$ cat src/rtl/pipelined_adder_pkg.sv
// Shared types and elaboration helpers for the pipelined adder.
// Provides default parameters, the per-stage control bundle that travels
// with each transaction, and the chunk-width / parameter-legality functions.
package pipelined_adder_pkg;

    localparam int unsigned DEF_WIDTH  = 32;
    localparam int unsigned DEF_STAGES = 4;

    // Control bits that ride alongside a transaction through every stage.
    typedef struct packed {
        logic valid;
        logic sub;
        logic signed_mode;
    } stage_ctrl_t;

    // Bits handled by one slice; guarded so an illegal STAGES=0 cannot divide by zero.
    function automatic int unsigned chunk_width(input int unsigned width,
                                                input int unsigned stages);
        return (stages == 0) ? width : width / stages;
    endfunction

    // WIDTH must split evenly into STAGES non-empty slices.
    function automatic bit params_ok(input int unsigned width,
                                     input int unsigned stages);
        return (stages != 0) && (width >= stages) && ((width % stages) == 0);
    endfunction

endpackage

$ cat src/rtl/pipelined_adder_if.sv
// Streaming bus of the pipelined adder: input handshake with operands and
// mode bits, output handshake with result and flags.
// master: producer/consumer side (drives operands and out_ready).
// slave : adder side (drives in_ready and the result channel).
interface pipelined_adder_if #(
    parameter int unsigned WIDTH = pipelined_adder_pkg::DEF_WIDTH
);
    logic             in_valid;
    logic             in_ready;
    logic [WIDTH-1:0] a;
    logic [WIDTH-1:0] b;
    logic             carry_in;
    logic             sub;
    logic             signed_mode;
    logic             out_valid;
    logic             out_ready;
    logic [WIDTH-1:0] sum;
    logic             carry_out;
    logic             overflow;

    modport master (
        output in_valid, a, b, carry_in, sub, signed_mode, out_ready,
        input  in_ready, out_valid, sum, carry_out, overflow
    );

    modport slave (
        input  in_valid, a, b, carry_in, sub, signed_mode, out_ready,
        output in_ready, out_valid, sum, carry_out, overflow
    );
endinterface

$ cat src/rtl/adder_slice.sv
// One CHUNK-bit combinational slice of the pipelined adder.
// Ports: a, b, cin in; sum, carry_out (out of MSB) and c_msb (carry into MSB) out.
module adder_slice #(
    parameter int unsigned CHUNK = 8
) (
    input  logic [CHUNK-1:0] a,
    input  logic [CHUNK-1:0] b,
    input  logic             cin,
    output logic [CHUNK-1:0] sum,
    output logic             carry_out,
    output logic             c_msb
);
    localparam int unsigned CW = CHUNK + 1;

    logic [CHUNK:0] full_c;

    always_comb begin
        full_c    = CW'(a) + CW'(b) + CW'(cin);
        sum       = full_c[CHUNK-1:0];
        carry_out = full_c[CHUNK];
        // MSB sum bit is a^b^carry_in_to_msb, so the carry into the MSB falls out by XOR.
        c_msb     = full_c[CHUNK-1] ^ a[CHUNK-1] ^ b[CHUNK-1];
    end
endmodule

$ cat src/rtl/pipelined_adder.sv
// WIDTH-bit add/subtract pipelined over STAGES slices with the carry
// registered between slices. Latency STAGES, throughput one per cycle,
// whole pipeline stalls together when the output is held.
// Ports: clk, rst_n (async active-low), bus (pipelined_adder_if.slave):
//   in_valid/in_ready, a, b, carry_in, sub, signed_mode,
//   out_valid/out_ready, sum, carry_out, overflow.
module pipelined_adder
    import pipelined_adder_pkg::*;
#(
    parameter int unsigned WIDTH  = DEF_WIDTH,
    parameter int unsigned STAGES = DEF_STAGES
) (
    input  logic             clk,
    input  logic             rst_n,
    pipelined_adder_if.slave bus
);
    localparam int unsigned CHUNK = chunk_width(WIDTH, STAGES);

    if (!params_ok(WIDTH, STAGES)) begin : g_bad_params
        $error("pipelined_adder: WIDTH=%0d is not a multiple of STAGES=%0d", WIDTH, STAGES);
    end

    // Stage k holds: control, skewed operands (chunks above k still pending),
    // deskewed result chunks 0..k, and the carry out of slice k.
    stage_ctrl_t      ctrl_q [STAGES];
    stage_ctrl_t      ctrl_d [STAGES];
    logic [WIDTH-1:0] opa_q  [STAGES];
    logic [WIDTH-1:0] opa_d  [STAGES];
    logic [WIDTH-1:0] opb_q  [STAGES];
    logic [WIDTH-1:0] opb_d  [STAGES];
    logic [WIDTH-1:0] res_q  [STAGES];
    logic [WIDTH-1:0] res_d  [STAGES];
    logic             cy_q   [STAGES];
    logic             cy_d   [STAGES];
    logic             ovf_q;
    logic             ovf_d;

    logic             adv_c;
    logic [WIDTH-1:0] b_eff_c;
    logic             cin_eff_c;

    logic [CHUNK-1:0] sl_a    [STAGES];
    logic [CHUNK-1:0] sl_b    [STAGES];
    logic [CHUNK-1:0] sl_sum  [STAGES];
    logic             sl_cin  [STAGES];
    logic             sl_co   [STAGES];
    logic             sl_cmsb [STAGES];

    // Advance enable, operand preprocessing and slice operand selection.
    always_comb begin
        adv_c     = ~ctrl_q[STAGES-1].valid | bus.out_ready;
        b_eff_c   = bus.sub ? ~bus.b : bus.b;
        cin_eff_c = bus.sub | bus.carry_in;
        sl_a[0]   = bus.a[CHUNK-1:0];
        sl_b[0]   = b_eff_c[CHUNK-1:0];
        sl_cin[0] = cin_eff_c;
        for (int unsigned k = 1; k < STAGES; k++) begin
            sl_a[k]   = opa_q[k-1][k*CHUNK +: CHUNK];
            sl_b[k]   = opb_q[k-1][k*CHUNK +: CHUNK];
            sl_cin[k] = cy_q[k-1];
        end
    end

    for (genvar k = 0; k < STAGES; k++) begin : g_slice
        adder_slice #(.CHUNK(CHUNK)) u_slice (
            .a         (sl_a[k]),
            .b         (sl_b[k]),
            .cin       (sl_cin[k]),
            .sum       (sl_sum[k]),
            .carry_out (sl_co[k]),
            .c_msb     (sl_cmsb[k])
        );
    end

    // Next state: hold everything on stall, otherwise shift one stage.
    always_comb begin
        ctrl_d = ctrl_q;
        opa_d  = opa_q;
        opb_d  = opb_q;
        res_d  = res_q;
        cy_d   = cy_q;
        ovf_d  = ovf_q;
        if (adv_c) begin
            ctrl_d[0] = '{valid: bus.in_valid, sub: bus.sub, signed_mode: bus.signed_mode};
            opa_d[0]  = bus.a;
            opb_d[0]  = b_eff_c;
            res_d[0]  = WIDTH'(sl_sum[0]);
            cy_d[0]   = sl_co[0];
            for (int unsigned k = 1; k < STAGES; k++) begin
                ctrl_d[k] = ctrl_q[k-1];
                opa_d[k]  = opa_q[k-1];
                opb_d[k]  = opb_q[k-1];
                res_d[k]  = res_q[k-1];
                res_d[k][k*CHUNK +: CHUNK] = sl_sum[k];
                cy_d[k]   = sl_co[k];
            end
            // ctrl_d of the top stage is the transaction the top slice is finishing now.
            if (ctrl_d[STAGES-1].signed_mode) begin
                ovf_d = sl_co[STAGES-1] ^ sl_cmsb[STAGES-1];
            end else begin
                ovf_d = ctrl_d[STAGES-1].sub ? ~sl_co[STAGES-1] : sl_co[STAGES-1];
            end
        end
    end

    always_ff @(posedge clk or negedge rst_n) begin
        if (!rst_n) begin
            for (int unsigned k = 0; k < STAGES; k++) begin
                ctrl_q[k] <= '0;
                opa_q[k]  <= '0;
                opb_q[k]  <= '0;
                res_q[k]  <= '0;
                cy_q[k]   <= 1'b0;
            end
            ovf_q <= 1'b0;
        end else begin
            ctrl_q <= ctrl_d;
            opa_q  <= opa_d;
            opb_q  <= opb_d;
            res_q  <= res_d;
            cy_q   <= cy_d;
            ovf_q  <= ovf_d;
        end
    end

    assign bus.in_ready  = adv_c;
    assign bus.out_valid = ctrl_q[STAGES-1].valid;
    assign bus.sum       = res_q[STAGES-1];
    assign bus.carry_out = cy_q[STAGES-1];
    assign bus.overflow  = ovf_q;
endmodule

$ cat src/flat_wrapper.sv
// flat-port wrapper written by rule: the top's interface ports become plain ports
module pipelined_adder_flat import pipelined_adder_pkg::*;
#(
    parameter int unsigned WIDTH  = DEF_WIDTH,
    parameter int unsigned STAGES = DEF_STAGES
)
  (clk, rst_n, bus_in_valid, bus_a, bus_b, bus_carry_in, bus_sub, bus_signed_mode, bus_out_ready, bus_in_ready, bus_out_valid, bus_sum, bus_carry_out, bus_overflow);
  pipelined_adder_if #(.WIDTH(WIDTH)) bus_i ();
  input  logic clk;
  input  logic rst_n;
  input wire logic [$bits(bus_i.in_valid)-1:0] bus_in_valid;
  input wire logic [$bits(bus_i.a)-1:0] bus_a;
  input wire logic [$bits(bus_i.b)-1:0] bus_b;
  input wire logic [$bits(bus_i.carry_in)-1:0] bus_carry_in;
  input wire logic [$bits(bus_i.sub)-1:0] bus_sub;
  input wire logic [$bits(bus_i.signed_mode)-1:0] bus_signed_mode;
  input wire logic [$bits(bus_i.out_ready)-1:0] bus_out_ready;
  output wire logic [$bits(bus_i.in_ready)-1:0] bus_in_ready;
  output wire logic [$bits(bus_i.out_valid)-1:0] bus_out_valid;
  output wire logic [$bits(bus_i.sum)-1:0] bus_sum;
  output wire logic [$bits(bus_i.carry_out)-1:0] bus_carry_out;
  output wire logic [$bits(bus_i.overflow)-1:0] bus_overflow;
  assign bus_i.in_valid = bus_in_valid;
  assign bus_i.a = bus_a;
  assign bus_i.b = bus_b;
  assign bus_i.carry_in = bus_carry_in;
  assign bus_i.sub = bus_sub;
  assign bus_i.signed_mode = bus_signed_mode;
  assign bus_i.out_ready = bus_out_ready;
  assign bus_in_ready = bus_i.in_ready;
  assign bus_out_valid = bus_i.out_valid;
  assign bus_sum = bus_i.sum;
  assign bus_carry_out = bus_i.carry_out;
  assign bus_overflow = bus_i.overflow;
  pipelined_adder #(.WIDTH(WIDTH), .STAGES(STAGES)) u_core (.clk(clk), .rst_n(rst_n), .bus(bus_i));
endmodule
$ cat config.mk
export PLATFORM = asap7
export DESIGN_NAME = pipelined_adder_flat
export DESIGN_NICKNAME = d
export VERILOG_FILES = /design/src/rtl/pipelined_adder_pkg.sv /design/src/rtl/pipelined_adder_if.sv /design/src/rtl/adder_slice.sv /design/src/rtl/pipelined_adder.sv /design/src/flat_wrapper.sv
export SDC_FILE = /design/constraint.sdc
export NUM_CORES = 1
export LEC_CHECK = 0
export ABC_AREA = 1
export BUFFER_PORTS_ARGS = -buffer_cell BUFx4_ASAP7_75t_R
export CAP_MARGIN = 5
export CORE_ASPECT_RATIO = 1.5
export CORE_UTILIZATION = 40
export CORNER = BC
export CTS_CLUSTER_DIAMETER = 50
export DETAILED_ROUTE_END_ITERATION = 8
export PLACE_DENSITY = 0.65
export RECOVER_POWER = 25
export SETUP_SLACK_MARGIN = 40.0
export SKIP_CTS_REPAIR_TIMING = 1
export SYNTH_ARGS = -nofsm -noshare
export SYNTH_HDL_FRONTEND = slang
export SYNTH_SLANG_ARGS = --single-unit
$ cat constraint.sdc
# times in ps, capacitances in fF
create_clock -name clk -period 500 [get_ports clk]
set_input_delay 150 -clock clk [delete_from_list [all_inputs] [get_ports clk]]
set_output_delay 150 -clock clk [all_outputs]
set_load 1 [all_outputs]
==> results of run 1 <==
-- state kept, by name, indices dropped and copies added (netlist names) --
name / flops
u_core.opa_q: 48
u_core.opb_q: 48
u_core.res_q: 48
u_core.bus.sum: 32
u_core.ctrl_q: 9
u_core.cy_q: 3
u_core.bus.carry_out: 1
u_core.bus.out_valid: 1
u_core.bus.overflow: 1
-- worst register-to-register path: stages, from the launching register on --
cell,delay [ps]
DFFASRHQNx1,44
NOR2x1,15
BUFx6f,29
BUFx3,143
AND2x2,51
AOI21x1,9
-- cell usage after synthesis (all sizes together) --
cell type / instances / share of area
AOI211: 2 / 0.0024
XNOR2: 14 / 0.016
NOR2: 141 / 0.085
NOR3: 1 / 0.0011
AOI21: 59 / 0.047
OA21: 17 / 0.012
TIEHI: 1 / 0.00030
AOI22: 1 / 0.0010
OAI22: 2 / 0.0020
OAI21: 11 / 0.0088
NAND2: 54 / 0.032
AND3: 3 / 0.0018
NAND3: 4 / 0.0044
AO21: 146 / 0.088
OR4: 1 / 0.00070
OR2: 3 / 0.0018
MAJ: 3 / 0.0027
XOR2: 56 / 0.062
FA: 10 / 0.014
DFFASRHQN: 191 / 0.50
OA211: 1 / 0.00080
AND2: 74 / 0.044
BUF: 78 / 0.040
INV: 116 / 0.035
AO22: 1 / 0.00090
-- layout make-up --
cell class	count	area [sq um]
Clock inverter	7	0.554
Timing Repair Buffer	115	11.6
Clock buffer	25	6.74
Sequential cell	191	72.4
Fill cell	1913	189
Tap cell	172	5.02
Inverter	116	5.09
Tie cell	191	8.35
Multi-Input combinational cell	604	62.4
-- through the flow --
stage	setup slack [ps]	total power [W]	cells	area, sq um	hold slack [ps]
finish	106	0.00315	1421	172	34.0
global route	99.5	0.00328	1421	172	35.6
CTS	133	0.00318	1421	173	34.0
detailed placement	128	0.00255	1389	165	37.7
global placement	123	0.00253	1389	165	37.4
floorplan	102	0.00236	1180	154	36.8
-- logic make-up (layout without fill, tap and decap cells) --
group	count (synthesis)	in the layout	share of synthesized area
other	1	191	0.000300
buffers and inverters	194	263	0.0745
adder cells (fa/ha/maj)	13	13	0.0167
flip-flops	191	191	0.497
AND/OR/NAND/NOR	281	281	0.172
XOR/XNOR	70	70	0.0773
AO/OA/AOI/OAI	240	240	0.163
-- worst max-delay path by stage --
stage                             end  cells past startpoint
floorplan           u_core.res_q[100]                     10
global route             bus_in_ready                      4
global placement     u_core.opa_q[88]                      6
detailed placement   u_core.opa_q[88]                      6
finish                   bus_in_ready                      4
CTS                      bus_in_ready                      4
-- power groups by stage --
| stage | Clock, W | Combinational (W) | Sequential (W) |
|---|---|---|---|
| after CTS | 0.000632 | 0.00140 | 0.00115 |
| final | 0.000620 | 0.00139 | 0.00114 |
| after global placement | 0 | 0.00138 | 0.00115 |
| after global routing | 0.000648 | 0.00147 | 0.00116 |
| after detailed placement | 0 | 0.00139 | 0.00116 |
| after floorplan | 0 | 0.00122 | 0.00114 |
-- placed cells by master, fill, tap and decap left out, types with 6 or more instances in the layout --
cell	count
NAND2x1	54
OA21x2	17
XNOR2x2	13
BUFx16f	16
XOR2x2	54
NOR2x1	140
FAx1	10
DFFASRHQNx1	191
AOI21x1	59
TIEHIx1	191
OAI21x1	11
BUFx4	105
BUFx2	6
INVx1	115
AND2x2	74
AO21x1	145
-- layer usage --
metal,vias to the layer above,global-route usage
M7,-,0
M1,3323,-
M6,0,0
M4,60,0.0213
M5,0,0.0211
M2,4713,0.150
M3,235,0.136
==> impl_metrics.toml, run 1 <==
[run_status]
status = "complete, but fails checks"
violations = "max-slew violations"

[route]
drt-vias-per-instance = 5.86
drt_iter0_drc = 157
vias = 8331
ant_nets = 0
drc = 0
dr_wl_m3_mm = 1.18
dr_wl_m4_um = 136
top_layer_used = "M5"
routed_wirelength_mm = 2.30
m2_length_um = 919
wl_per_cell_um = 1.62
first_pass_iters = 3

[die]
core_area_sq_um = 361
rows = 86
die_w_um = 17.6
initial_core_util = 0.404
dieHeight_um = 25.4
num_io_pins = 107
die_area_sq_um = 446

[pwr]
p_switching_w = 0.00108
p_sw_frac = 0.342
ir_worst_vdd_mv = 7.45
seqPwrFrac = 0.363
leakage_nw = 83.3
p_comb_frac = 0.440
p_per_area_mw_per_mm2 = 18300
p_int_w = 0.00208
clkPwrFrac = 0.197

[placement]
gp_congestion = 0.520
hpwl_mm = 1.59
io_buffers = 106

[timing]
rsz0062_at_grt = "no"
setup-tns-final_ps = 0
min_period_over_period = 0.788
tightest_slew_ps = 321
finalSetupViolCount = 0
slew_viol_final = 5
finalHoldViolations = 0
relSlewSlack = -0.00192
fin_crit_ps = 394
clock_skew_ps = 5.95
fmax_mhz = 2540

[synthesis]
syn_inst = 990
synth_area_sq_um = 146
synth_cell_type_count = 32
yosysSeqAreaShare = 0.497
syn_area_per_cell_sq_um = 0.147
yosysWarningCount = 1
yosys_register_bits = 191

[worst_setup_path]
crit_chain = "BUFx4 -> NOR2x1 -> INVx1 -> BUFx4"
cp_slowest_cell = "INVx1"
crit_start = "bus_out_ready"
reg2reg_setup_slack_ps = 192
worst-path-buf-inv = 3
end_kind = "output port"
worstReg2RegStart = "u_core.bus.out_valid"
required_ps = 350
r2r_end = "u_core.opa_q[88]"
path_class = "primary input to output port"
crit_arrival_ps = 244
cpLargestDelayFamily = "buffers and inverters"
cp_common_cell = "BUFx4"
cp-start-kind = "primary input"
critPathMaxFanout = 11
rr_worst_depth = 5
critPathMaxStageDelay_ps = 36

[clocking]
cts_tree = "done"
cts_buffer_depth = 2
cts-root-buf = "BUFx8"
clock_latency_ps = 62
clock_sinks = 191
clk_pin_slew_ps = 11
cts_buffers = 17
h-tree-depth = 4

[global_routing]
grt_pass1_vias = 8221
track_usage = 0.0668
grt_first_pass_wirelength_mm = 3.88
grt-ovfl-total = 0
grt_max_degree = 147

[flow_run]
maxCapViolations = 0

[final_layout]
diodes = 0
utilization = 0.477
layout-drive-gt1-share = 0.252
nNetsFinal = 1317
area_delta_synth_final_pct = 18.2

[min_path]
hold_depth = 1
worstHoldPathType = "flop to flop"
holdCritStartpoint = "u_core.res_q[67]"
whs_endpoint = "u_core.res_q[35]"
(Power assumes the default switching activity.)
==> inputs of run 2 (changes only) <==
Settings changed: ABC_AREA 1 to 0, PLACE_DENSITY 0.65 to 0.68.
Clock period 500 ps to 330 ps, I/O delays scaled along.
==> run 2 against run 1 <==
The run now ends clean; core utilization grew 0.62 points; sequential share of layout area down 0.39 points; via count hardly changed; cell count decreased by 4.2%; clock skew up 1.7 ps; highest routed layer unchanged; worst hold slack lost 0.61 ps; clock power increased by 50%; non-clock buffer count increased by 13; total power up 47%; wire length is 0.65% lower; worst setup slack lost 56 ps; global-route usage decreased by 0.11 points.
==> impl_metrics.toml, run 2 <==
[final_layout]
fillers = 1686
final_cell_mix = "DFFASRHQNx1 (191), TIEHIx1 (191), BUFx4 (105)"
nNetsFinal = 1258
layout-drive-gt1-share = 0.359
area_delta_synth_final_pct = 19.7
top_regs = "u_core.opa_q: 48 flops, u_core.opb_q: 48 flops, u_core.res_q: 48 flops"
diodes = 0
seqCellArea_sq_um = 72.4
utilization = 0.483
multi_input_area_sq_um = 63.6

[worst_setup_path]
worstReg2RegStart = "u_core.opa_q[104]"
critPathMaxStageDelay_ps = 39
cp_slowest_cell = "DFFASRHQNx1"
end_kind = "flop"
rr_worst_depth = 12
cpLargestDelayFamily = "adder cells"
reg2reg_setup_slack_ps = 50
critPathMaxFanout = 2
cp_common_cell = "MAJx2"
cp-start-kind = "flop"
path_depth = 12
required_ps = 377
crit_arrival_ps = 327
path_class = "flop to flop"
crit_chain = "INVx1 -> FAx1 -> MAJx2 -> MAJx2 -> INVx1 -> FAx1 -> MAJx2 -> MAJx2 -> MAJx2 -> MAJx2 -> NOR2x1 -> AO21x1"
worst-path-buf-inv = 2
r2r_end = "u_core.cy_q[2]"

[global_routing]
grt-ovfl-total = 0
grt_first_pass_wirelength_mm = 3.82
track_usage = 0.0657
grt_max_degree = 64
grt_pass1_vias = 7968

[synthesis]
synth.most_common_cell = "DFFASRHQNx1"
yosys_most_used_dff = "DFFASRHQNx1"
yosys.area.top_type = "DFFASRHQNx1"
yosysSeqAreaShare = 0.498
netlist_top_cells_area = "DFFASRHQNx1 (50%), AOI21x1 (6.4%), AND2x2 (5.4%), AO21x1 (4.5%), XOR2x2 (4.4%)"
synthArstFlopShare = 1.00
synth_cell_type_count = 37
yosys_register_bits = 191
synth_top_area_share = 0.498
yosysWarningCount = 1
syn_inst = 923
synth_area_sq_um = 145
syn_area_per_cell_sq_um = 0.157
synth.top_cells.by_count = "DFFASRHQNx1 (191), AND2x2 (89), AOI21x1 (80), BUFx2 (77), AO21x1 (74)"

[route]
vias = 8327
drt-vias-per-instance = 6.11
first_pass_iters = 4
routed_wirelength_mm = 2.28
drt_iter0_drc = 186
drc = 0
ant_nets = 0
wl_per_cell_um = 1.68

[clocking]
h-tree-depth = 4
cts_tree = "done"
cts_buffer_depth = 2
clock_latency_ps = 62
cts_buffers = 17
cts-root-buf = "BUFx8"
clk_pin_slew_ps = 13
clock_sinks = 191

[pwr]
leakage_nw = 88.2
ir_worst_vdd_mv = 8.10
total_power_w = 0.00464
p_per_area_mw_per_mm2 = 26700

[timing]
whs_ps = 33.4
clock_skew_ps = 7.63
finalHoldViolations = 0
finalSetupViolCount = 0
tightest_slew_ps = 191
fmax_mhz = 3570
setup-tns-final_ps = 0
min_period_over_period = 0.849
relSlewSlack = 0.403
rsz0062_at_grt = "yes"
fin_crit_ps = 280
slew_viol_final = 0

[die]
initial_core_util = 0.404
core_area_sq_um = 360
dieHeight_um = 25.3
die_w_um = 17.6
die_area_sq_um = 445
num_io_pins = 107
rows = 86

[placement]
hpwl_mm = 1.62
gp_congestion = 0.525
io_buffers = 106

[run_status]
status = "completed"

[min_path]
holdCritStartpoint = "u_core.ctrl_q[7]"
worstHoldPathType = "flop to flop"
hold_depth = 1
whs_endpoint = "u_core.ctrl_q[4]"

[flow_run]
maxCapViolations = 0
==> run 2: cell count changes in the layout (fill, tap and decap cells not counted), sizes merged, moves of 7 or more <==
cell     before  now
NOR2        141   62
AO21        146   74
INV         123   74
OA21         17   54
XNOR2        14   36
AOI21        59   80
MAJ           3   23
XOR2         56   40
AND2         74   89
OAI21        11    3
OR2           3   11
AO221         0    7
CKINVDC       0    7
==> run 2: how the worst max path moves through the flow <==
stage	slack, ps	start	endpoint
after global routing	40	u_core.opb_q[56]	u_core.bus.carry_out
after global placement	1	bus_sub	u_core.res_q[102]
after CTS	39	u_core.cy_q[1]	u_core.bus.carry_out
after detailed placement	-0.5	bus_sub	u_core.res_q[102]
final	50	u_core.opa_q[104]	u_core.cy_q[2]
after floorplan	-32	bus_sub	u_core.res_q[102]
==> run 2: logic make-up after synthesis <==
logic type               after synthesis  share of synthesized area
adder cells (fa/ha/maj)               33                     0.0348
XOR/XNOR                              76                     0.0843
AO/OA/AOI/OAI                        239                      0.177
other                                  1                   0.000301
flip-flops                           191                      0.498
AND/OR/NAND/NOR                      233                      0.141
buffers and inverters                150                     0.0635
==> run 2: stage by stage <==
stage / area [sq um] / std cells / setup slack, ps
finish: 174 / 1362 / 49.8
global route: 174 / 1362 / 39.9
CTS: 174 / 1359 / 39.1
detailed placement: 165 / 1327 / -0.495
global placement: 165 / 1327 / 1.18
floorplan: 154 / 1113 / -31.8
==> run 2: cell type report <==
| type | instances | share of cell area |
|---|---|---|
| Clock inverter | 14 | 0.0174 |
| Tap cell | 172 | 0.0288 |
| Multi-Input combinational cell | 581 | 0.366 |
| Clock buffer | 18 | 0.0315 |
| Timing Repair Buffer | 128 | 0.0745 |
| Sequential cell | 191 | 0.416 |
| Inverter | 67 | 0.0171 |
| Tie cell | 191 | 0.0481 |
==> run 2: layer usage <==
layer | GRT usage | vias to the layer above | wire (um)
M1 | - | 3238 | -
M3 | 0.129 | 311 | 1150
M5 | 0.0233 | 0 | 77
M7 | 0 | - | 0
M2 | 0.152 | 4717 | 899
M6 | 0 | 0 | 0
M4 | 0.0188 | 61 | 153
==> run 2: power breakdown <==
part	switching (W)	internal, W
logic	0.000814	0.00114
registers	0.000311	0.00144
clock network	0.000413	0.000517
total	0.00154	0.00310
==> inputs of run 3 (changes only) <==
Settings changed: ABC_AREA 0 to 1, PLACE_DENSITY 0.68 to 0.65.
Clock period 330 ps to 260 ps, I/O delays scaled along.
==> run 3 against run 2 <==
Sequential power rose by 26%; flip-flop and latch count did not move; largest power group unchanged; via count rose by 2.5%; critical path type unchanged.
==> impl_metrics.toml, run 3 (synthesis gave the netlist of run 1 again) <==
[run_status]
status = "completed"

[pwr]
p_per_area_mw_per_mm2 = 34800
ir_worst_vdd_mv = 13.6
leakage_nw = 86.8
total_power_w = 0.00613

[placement]
gp_congestion = 0.535
io_buffers = 106
hpwl_mm = 1.71

[final_layout]
layout-drive-gt1-share = 0.278
fillers = 1838
final_cell_mix = "DFFASRHQNx1 (191), TIEHIx1 (191), AO21x1 (144)"
top_regs = "u_core.opa_q: 48 flops, u_core.opb_q: 48 flops, u_core.res_q: 48 flops"
area_delta_synth_final_pct = 20.8
diodes = 0
nNetsFinal = 1351

[global_routing]
track_usage = 0.0672
grt_max_degree = 49
grt_first_pass_wirelength_mm = 3.91
grt-ovfl-total = 0
grt_pass1_vias = 8313

[route]
m2_length_um = 915
wl_per_cell_um = 1.59
drc = 0
drt-vias-per-instance = 5.87
vias = 8536
routed_wirelength_mm = 2.31
ant_nets = 0
drt_iter0_drc = 195
dr_wl_m3_mm = 1.15
dr_wl_m4_um = 172
first_pass_iters = 3

[worst_setup_path]
critPathMaxFanout = 3
reg2reg_setup_slack_ps = 18
critPathMaxStageDelay_ps = 43
worstReg2RegStart = "u_core.cy_q[1]"
r2r_end = "u_core.bus.overflow"
rr_worst_depth = 12
cp_slowest_cell = "DFFASRHQNx1"
cp-start-kind = "flop"
crit_arrival_ps = 285
required_ps = 304
worst-path-buf-inv = 3
cpLargestDelayFamily = "adder cells"
path_class = "flop to flop"
crit_chain = "INVx1 -> FAx1 -> INVx1 -> OA21x2 -> AOI21x1 -> INVx2 -> FAx1 -> OR4x1 -> NAND2x1 -> AOI21x1 -> NOR2x1 -> NOR2x1"
end_kind = "flop"

[die]
num_io_pins = 107
dieHeight_um = 25.4
initial_core_util = 0.404
die_area_sq_um = 446
rows = 86
die_w_um = 17.6
core_area_sq_um = 361

[timing]
whs_ps = 28.0
tightest_slew_ps = 129
min_period_over_period = 0.929
relSlewSlack = 0.598
finalSetupViolCount = 0
slew_viol_final = 0
fin_crit_ps = 242
rsz0062_at_grt = "yes"
finalHoldViolations = 0
clock_skew_ps = 6.49
fmax_mhz = 4140

[clocking]
cts_buffer_depth = 2
clk_pin_slew_ps = 12
clock_latency_ps = 62
cts-root-buf = "BUFx8"
cts_buffers = 17
clock_sinks = 191
h-tree-depth = 4
cts_tree = "done"

[flow_run]
maxCapViolations = 0

[min_path]
worstHoldPathType = "primary input to async pin"
==> run 3: cell types whose count changed in the layout (fill, tap and decap cells not counted), moves of 15 or more <==
| cell | change |
|---|---|
| AOI21x1 | -21 |
| NOR2x1 | +78 |
| MAJx2 | -20 |
| AO21x1 | +70 |
| XNOR2x2 | -19 |
| OA21x2 | -37 |
| AND2x2 | -15 |
| INVx1 | +45 |
==> run 3: cell type report <==
class / instances / area, sq um / area share
clock buffer: 26 / 6.81 / 0.0387
multi-input combinational: 604 / 62.5 / 0.355
tap: 172 / 5.02 / 0.0285
tie: 191 / 8.35 / 0.0475
sequential: 191 / 72.4 / 0.411
clock inverter: 6 / 0.525 / 0.00298
inverter: 116 / 5.18 / 0.0294
timing repair buffer: 149 / 15.2 / 0.0865
==> run 3: worst max-delay path by stage <==
stage	to	slack, ps	startpoint	depth (start not counted)
floorplan	u_core.res_q[100]	-34	bus_sub	10
finish	u_core.bus.overflow	18	u_core.cy_q[1]	12
global placement	u_core.res_q[100]	-5	bus_sub	9
global route	u_core.bus.overflow	3	u_core.cy_q[1]	11
CTS	u_core.bus.overflow	11	u_core.cy_q[1]	12
detailed placement	u_core.res_q[100]	-4	bus_sub	9
==> run 3: metrics by stage <==
stage / instance area [sq um] / setup WS, ps / setup TNS, ps / instances / utilization
5_1_grt: 176 / 2.69 / 0 / 1455 / 0.488
4_1_cts: 175 / 11.2 / 0 / 1444 / 0.485
6_report: 176 / 18.3 / 0 / 1455 / 0.488
2_1_floorplan: 155 / -33.7 / -160 / 1180 / -
3_5_place_dp: 168 / -4.15 / -4.83 / 1412 / 0.465
3_3_place_gp: 168 / -4.52 / -5.72 / 1412 / 0.465
==> run 3: worst reg2reg max path: cells and delay by family (launching register included) <==
family	cells	stage delay [ps]
AOI/OAI and AO/OA	3	45
and+or+nand+nor	4	47
buffers and inverters	3	37
adders and majority gates	2	53
DFF	1	43
==> run 3: layer usage <==
metal  part of all wire  GRT usage  up-vias
M7                    0          0        -
M6                    0          0        0
M5                0.031     0.0214        0
M4                0.075     0.0215       60
M3                 0.50      0.135      308
M2                 0.40      0.153     4778
M1                    -          -     3390
==> run 3: where the power goes <==
| part | internal, W | switching [W] |
|---|---|---|
| Combinational | 0.00143 | 0.00130 |
| Clock | 0.000753 | 0.000445 |
| Sequential | 0.00185 | 0.000354 |
| Total | 0.00403 | 0.00210 |
